==> src/rtl/vt_seq_detect_param.sv <==
// vt_seq_detect_param: parametrised serial pattern detector with Mealy and registered match flags
// Optional saturating match counter enabled by defining SEQ_DET_MATCH_CNT_EN.
module vt_seq_detect_param #(
  parameter int SEQ_LEN = 6,
  parameter logic [SEQ_LEN-1:0] SEQ = 6'b100110,
  parameter bit OVERLAP = 1'b1,
  parameter int CNT_W = 8
) (
  input  logic               i_clk,
  input  logic               i_rst,
  input  logic               i_en,
  input  logic               i_SI,
  input  logic               i_pat_ld,
  input  logic [SEQ_LEN-1:0] i_pat,
  input  logic               i_clr_cnt,
  output logic               o_f,
  output logic               o_f_r,
  output logic [CNT_W-1:0]   o_cnt
);
  localparam int FW = $clog2(SEQ_LEN);
  localparam logic [FW-1:0] FULL = FW'(SEQ_LEN - 1);
  logic [SEQ_LEN-1:0] pat_q, pat_d, win;
  logic [SEQ_LEN-2:0] hist_q, hist_d;
  logic [FW-1:0] fill_q, fill_d;
  logic f_r_q, f_r_d, match;
  always_comb begin
    win = {hist_q, i_SI};
    match = i_en && fill_q == FULL && win == pat_q;
    pat_d = i_pat_ld ? i_pat : pat_q;
    hist_d = i_en ? win[SEQ_LEN-2:0] : hist_q;
    fill_d = (i_pat_ld || (match && !OVERLAP)) ? '0 :
             (i_en && fill_q != FULL) ? fill_q + 1'b1 : fill_q;
    f_r_d = match;
  end
  always_ff @(posedge i_clk or posedge i_rst)
    if (i_rst) begin
      pat_q <= SEQ;
      hist_q <= '0;
      fill_q <= '0;
      f_r_q <= 1'b0;
    end else begin
      pat_q <= pat_d;
      hist_q <= hist_d;
      fill_q <= fill_d;
      f_r_q <= f_r_d;
    end
  assign o_f = match;
  assign o_f_r = f_r_q;
`ifdef SEQ_DET_MATCH_CNT_EN
  logic [CNT_W-1:0] cnt_q, cnt_d;
  always_comb cnt_d = i_clr_cnt ? '0 : (match && ~&cnt_q) ? cnt_q + 1'b1 : cnt_q;
  always_ff @(posedge i_clk or posedge i_rst)
    if (i_rst) cnt_q <= '0;
    else cnt_q <= cnt_d;
  assign o_cnt = cnt_q;
`else
  logic unused_clr;
  assign unused_clr = i_clr_cnt;
  assign o_cnt = '0;
`endif
endmodule
==> config.mk <==
export PLATFORM = ihp-sg13g2
export DESIGN_NAME = vt_seq_detect_param
export DESIGN_NICKNAME = d
export VERILOG_FILES = /design/src/rtl/vt_seq_detect_param.sv
export SDC_FILE = /design/constraint.sdc
export NUM_CORES = 1
export LEC_CHECK = 0
export BUFFER_PORTS_ARGS = -buffer_cell sg13g2_buf_2
export CAP_MARGIN = 40
export CORE_AREA = 25 25 88 91
export CTS_BUF_LIST = sg13g2_buf_8
export CTS_CLUSTER_DIAMETER = 150
export CTS_CLUSTER_SIZE = 4
export DETAILED_ROUTE_END_ITERATION = 6
export DIE_AREA = 0 0 113 116
export GPL_TIMING_DRIVEN = 1
export PLACE_DENSITY = 0.61
export RECOVER_POWER = 25
export REMOVE_ABC_BUFFERS = 1
export SYNTH_ARGS = -nofsm -noshare
export SYNTH_HDL_FRONTEND = slang
export SYNTH_SLANG_ARGS = --single-unit
==> constraint.sdc <==
create_clock -name i_clk -period 0.8 [get_ports i_clk]
set_input_delay 0.16 -clock i_clk [delete_from_list [all_inputs] [get_ports i_clk]]
set_output_delay 0.16 -clock i_clk [all_outputs]
set_load 0.05 [all_outputs]
# Yosys cells after proc, flatten, opt, wreduce, memory -nomap -nowiden
# Index checks and enable logic that the tools add are counted.
dict set report word_totals {
  ff_bits 15
  input_bits 12
  output_inout_bits 10
  wordCells 14
}
dict set report classes {
  addsub 1
  n_eq_ne 3
  mux 2
  n_reduce_logical 4
}
# op count
set op_table {}
lappend op_table {{== test 6 bit} 1}
lappend op_table {{two-way mux 3 bit} 2}
lappend op_table {{adder 3 x 1 -> 3 bit (second input constant)} 1}
lappend op_table {{== test 3 bit (second input constant)} 1}
lappend op_table {{logical AND 1 bit} 3}
lappend op_table {{!= test 3 bit (second input constant)} 1}
lappend op_table {{nonzero test 2 bit} 1}

# Longest topological paths before layout
# Gate-level depths: netlist of the first run.
dict set report depth {
  ltp_word 4
  mapped_depth 4
  mapped_depth_nobuf 3
}

# Worst setup path after synthesis of the first run
# No wires, ideal clock.
dict set report synth_path {
  kind {register -> register}
  from {reg hist_q[2]}
  to {reg f_r_q (netlist: o_f_r)}
  setup_time_ns 0.266
  arrival_ns 0.849
  t_required_ns 0.534
  slack_ns -0.315
  path_stages_with_launch 4
  n_path_buf 0
  synth_period_minus_slack_ns 1.115
  cell_sequence {dfrbpq_1 > xnor2_1 > nand4_1 > nor4_2}
}
dict set report synth_via {
  elab_chain_len 2
}
# item line
set synth_lines {}
lappend synth_lines {{start: declaration} 23} ;# logic [SEQ_LEN-2:0] hist_q, hist_d;
lappend synth_lines {{start signal: assignment} 43} ;# hist_q <= hist_d;
lappend synth_lines {{== test 6 bit} 28} ;# match = i_en && fill_q == FULL && win == pat_q;
lappend synth_lines {{logical AND 1 bit} 28}
lappend synth_lines {{named net o_f} 16} ;# output logic o_f,
lappend synth_lines {{end signal: assignment} 45} ;# f_r_q <= f_r_d;
lappend synth_lines {{end: declaration} 25} ;# logic f_r_q, f_r_d, match;
# The timed path passes the listed nets, and every way through them passes these cells.
# A chain may end at the register's enable or synchronous reset.

# Final worst setup path of the first run
dict set report layout_path {
  from {reg hist_q[3]}
  to {out o_f}
}
dict set report layout_via {
  elab_chain_len 2
}
# item line
set layout_lines {}
lappend layout_lines {{== test 6 bit} 28}
lappend layout_lines {{logical AND 1 bit} 28}
lappend layout_lines {{end: declaration} 16}
# No other way between the ends.

==> results.cfg, run 1 <==
[sta]
fmax_mhz = 923
slew_viol_final = 0
finalSetupViolCount = 2
finalWorstSetupSlack_ps = -284
rsz0062_at_grt = yes
hold_viol_final = 0
fin_crit_ps = 1080
period_share = 1.35
drv_fanout = 0
finClkSkew_ps = 1.37
relSlewSlack = 0.933
worstMarginPinSlew_ps = 167

[cells_and_area]
regArea_um2 = 744
fin_cells = 96
antenna_cells = 0
fill_cells = 262
final_util = 0.406
multi_input_area_um2 = 426
design_area_um2 = 1630
area_delta_synth_final_pct = 28.8
drive_gt1_frac = 0.281
layout.nets = 109

[clock_tree]
cts_buffers = 5
clk_latency_ps = 140
ctsHoldBuffers = 0
cts_max_level = 2
clock_sinks = 15
clk_pin_slew_ps = 20
clock_path_buffers = 2
root_buffer = buf_8
cts_tree = done

[floorplanning]
coreArea_um2 = 4010
taps = 0
initial_core_util = 0.315
die_area_um2 = 13100
fp.dieW_um = 113
rows = 17
die_y_um = 116
ioPinCount = 22

[grt]
first_global_vias = 576
grt_max_degree = 9
gr-total-overflow = 0
grt_pass1_wl_mm = 3.69
antenna_found_initial = 0
grt_use_total = 0.0275

[drt]
wl_per_cell_um = 23.4
routed_wl_mm = 2.25
drtIter0Drc = 11
dr.pass1.iters = 4
route.detailed.drc = 0
vias = 492
vias_per_cell = 5.13
antenna_left = 0

[synthesis]
ys_seq_area_frac = 0.581
synthSimpleGateAreaFrac = 0.110
ys_warn_count = 1
synthTopCellsByArea = dfrbpq_1, mux2_1, buf_1, xor2_1, nor2_1
synth_xor_area_frac = 0.0803
postSynthAreaPerCell_um2 = 20.7
yosysTopAreaCell = dfrbpq_1
netlist.area_leader.share = 0.581
synth_comb_area_leader = multiplexers
syn_area_um2 = 1260
ys_types = 19
muxShareOfSynthArea = 0.118
synth_compound_area_frac = 0.0287
netlist_instances = 61
synth_seq_cells = 15

[setup_path]
path_max_fanout = 2
arrival_ps = 920
worst-setup-path-type = reg -> out
critical_path.endpoint_type = primary output
critPathRequiredTime_ps = 640
startpoint_type = flip-flop

[placement]
hpwl_mm = 1.83
port_buffers = 12
dpl_cell_area_um2 = 1490
dp_cells = 88
routabilityCongestion = 0.483

[pwr]
vdd_drop_max_uv = 4060
p_per_area_nw_per_um2 = 1250
p_leak_nw = 156
power_mw = 2.04

[min_path]
hold_class = in -> reg

[flow_run]
cap_violations = 0

[run_status]
violations = setup timing
status = complete, but fails checks
==> sequential cells by signal, indices dropped and copies added (netlist names) <==
register	flops
pat_q	6
hist_q	5
fill_q	3
o_f_r	1
==> report_power, final <==
part | switching, mW | internal [mW] | total, mW
sequential | 0.0316 | 1.12 | 1.15
combinational | 0.110 | 0.111 | 0.221
clock | 0.213 | 0.462 | 0.676
total | 0.355 | 1.69 | 2.04
==> synth_stat cells <==
master	count
dfrbpq_1	15
buf_1	8
mux2_1	6
nor2_1	6
a21oi_1	4
xor2_1	4
xnor2_1	3
mux2_2	2
nand2_1	2
nand3_1	2
buf_2	1
buf_8	1
inv_1	1
nand4_1	1
nor2b_1	1
nor3_1	1
nor4_2	1
or3_1	1
tielo	1
==> cell usage in the layout, fill, tap and decap left out <==
| cell | synthesis | layout |
|---|---|---|
| a21oi_1 | 4 | 4 |
| buf_1 | 8 | 18 |
| buf_2 | 1 | 13 |
| buf_8 | 1 | 6 |
| dfrbpq_1 | 15 | 10 |
| dfrbpq_2 | 0 | 5 |
| inv_1 | 1 | 2 |
| mux2_1 | 6 | 6 |
| mux2_2 | 2 | 2 |
| nand2_1 | 2 | 2 |
| nand3_1 | 2 | 2 |
| nand4_1 | 1 | 1 |
| nor2_1 | 6 | 6 |
| nor2b_1 | 1 | 1 |
| nor3_1 | 1 | 1 |
| nor4_2 | 1 | 1 |
| or3_1 | 1 | 1 |
| tielo | 1 | 8 |
| xnor2_1 | 3 | 3 |
| xor2_1 | 4 | 4 |
==> path summary, 6_finish.rpt <==
kind | slack, ps | cells past startpoint | startpoint | endpoint
max | -280 | 4 | hist_q[3] | o_f
min | 160 | 2 | i_pat[2] | pat_q[2]
max reg2reg | -130 | 5 | hist_q[3] | o_f_r
min reg2reg | 320 | 2 | pat_q[1] | pat_q[1]
max in group asynchronous | 320 | 3 | i_rst | hist_q[3]
min in group asynchronous | 310 | 2 | i_rst | hist_q[0]
==> metrics by stage <==
step / hold slack, ps / worst slack, ps / TNS [ps]
floorplan: 213 / -315 / -525
global placement: 297 / -162 / -162
detailed placement: 299 / -185 / -185
CTS: 154 / -310 / -511
global route: 159 / -346 / -538
finish: 160 / -284 / -416
==> cells by family (layout without fill, tap and decap cells) <==
logic type | after synthesis | in the layout
compound gates | 4 | 4
xor+xnor | 7 | 7
buf+inv | 11 | 39
flops | 15 | 15
mux | 8 | 8
other cells | 1 | 8
simple gates | 15 | 15
==> area by class of cell <==
| cell class | count | share of cell area |
|---|---|---|
| Multi-Input combinational cell | 34 | 0.262 |
| Inverter | 1 | 0.00334 |
| Tie cell | 8 | 0.0356 |
| Timing Repair Buffer | 32 | 0.167 |
| Sequential cell | 15 | 0.457 |
| Clock buffer | 5 | 0.0724 |
| Clock inverter | 1 | 0.00334 |
==> metal layers <==
metal | global-route usage | routed length, um
Metal5 | 0 | 0
Metal4 | 0 | 29
Metal3 | 0.0440 | 953
Metal2 | 0.0682 | 1270
==> worst max-delay path: stages (launching register included) <==
cell and delay [ps]:
dfrbpq_2 180, xnor2_1 90, nand4_1 160, nor4_2 220, buf_8 140
==> timing repair <==
item,4_1_cts,5_1_grt
setup buffers,4,1
pin swaps,3,3
resized for setup,4,3
endpoints found under the setup margin,2,2
No activity file was read; power rests on OpenSTA's default activity.
==> inputs of run 2 (changes only) <==
- clock period: 0.8 -> 1 ns (I/O delays scaled with it)
==> results.cfg, run 2 (synthesis results as in run 1) <==
[run_status]
status = complete, but fails checks
violations = setup timing

[cells_and_area]
final_cell_mix = buf_2, buf_1, dfrbpq_1, tielo
largestRegisters = pat_q x6, hist_q x5, fill_q x3
fin_cells = 89
fill_cells = 263
regMostFlops = pat_q
largest_reg_flops = 6
design_area_um2 = 1580
layout.nets = 102
final_common_cell = buf_2
drive_gt1_frac = 0.303
final_util = 0.394
area_delta_synth_final_pct = 24.8
antenna_cells = 0

[clock_tree]
root_buffer = buf_8
clock_path_buffers = 2
clk_latency_ps = 140
cts_buffers = 5
ctsHoldBuffers = 0
clock_sinks = 15
cts_tree = done
clk_pin_slew_ps = 20
cts_max_level = 2

[setup_path]
worst-setup-path-type = reg -> out
critical_path.endpoint_type = primary output
path_max_fanout = 2
r2r_slack_ps = 110
r2r_cells = 4
reg2reg_from = pat_q[5]
regToRegEndpoint = o_f_r
critPathRequiredTime_ps = 800
cp-endpoint = o_f
crit_path_start = pat_q[5]
startpoint_type = flip-flop
arrival_ps = 930

[floorplanning]
fp.dieW_um = 113
rows = 17
taps = 0
die_area_um2 = 13100
initial_core_util = 0.315
die_y_um = 116
coreArea_um2 = 4010
ioPinCount = 22

[grt]
grt_max_degree = 9
grt_pass1_wl_mm = 3.37
gr-total-overflow = 0
antenna_found_initial = 0
first_global_vias = 482
grt_use_total = 0.0254

[sta]
period_share = 1.13
worstMarginPinSlew_ps = 215
finalWorstSetupSlack_ps = -134
relSlewSlack = 0.914
fin_crit_ps = 1130
finClkSkew_ps = 0.879
drv_fanout = 0
finalSetupViolCount = 1
hold_viol_final = 0
slew_viol_final = 0
rsz0062_at_grt = yes
fmax_mhz = 882

[pwr]
p_per_area_nw_per_um2 = 1030
power_mw = 1.63
vdd_drop_max_uv = 4010
p_leak_nw = 159

[placement]
hpwl_mm = 1.72
dp_slack_ps = -18.7
dpl_cell_area_um2 = 1420
port_buffers = 12
dp_cells = 82
routabilityCongestion = 0.480

[drt]
metal3_length_um = 995
drtIter0Drc = 23
dr.pass1.iters = 3
wl_metal4_um = 0
wl_metal2_mm = 1.21
antenna_left = 0
vias_per_cell = 5.04
routed_wl_mm = 2.21
vias = 449
route.detailed.drc = 0
wl_per_cell_um = 24.8

[flow_run]
cap_violations = 0

[min_path]
hold_class = in -> reg
## run 2: cell types whose count changed in the layout (fill, tap and decap cells not counted)
cell	change
buf_1	-7
## run 2: worst min-delay path by stage
stage,startpoint,end,slack (ps),depth (start not counted)
after CTS,i_pat[5],pat_q[5],200,2
after global routing,i_pat[2],pat_q[2],190,2
after global placement,pat_q[1],pat_q[1],300,2
final,i_pat[5],pat_q[5],200,2
after floorplan,i_pat_ld,fill_q[1],250,1
after detailed placement,pat_q[1],pat_q[1],310,2
## run 2: where the power goes
group          switching, mW  total (mW)  internal, mW
sequential            0.0259       0.917         0.891
combinational         0.0847       0.169        0.0843
clock                  0.175       0.545         0.370
## run 2: cell type report
type	instances	area [um2]	area share
Sequential cell	15	744	0.471
Multi-Input combinational cell	34	426	0.270
Clock buffer	5	118	0.0747
Tie cell	8	58.1	0.0368
Inverter	1	5.44	0.00345
Clock inverter	1	5.44	0.00345
Timing Repair Buffer	25	221	0.140
## run 2: worst max-delay path, cell delays in order, from the launching register on
cell and delay (ps):
dfrbpq_2 190, xor2_1 100, nand4_1 160, nor4_2 220, buf_8 140
## run 2: what timing repair did
item                                    CTS  global route
cloned                                    0             0
endpoints found under the setup margin    1             1
setup buffers                             0             1
pin swaps                                 3             4
gates resized for setup                   4             3
## run 2: layer usage
metal	vias up	GRT usage	part of all wire
Metal1	257	-	-
Metal5	-	0	0
Metal2	192	0.0619	0.55
Metal4	0	0	0
Metal3	0	0.0417	0.45
## run 2: stage by stage
stage,setup TNS [ps],hold slack [ps]
6_report,-134,199
5_1_grt,-197,193
4_1_cts,-148,196
3_5_place_dp,-18.7,308
3_3_place_gp,-20.2,302
2_1_floorplan,-165,253
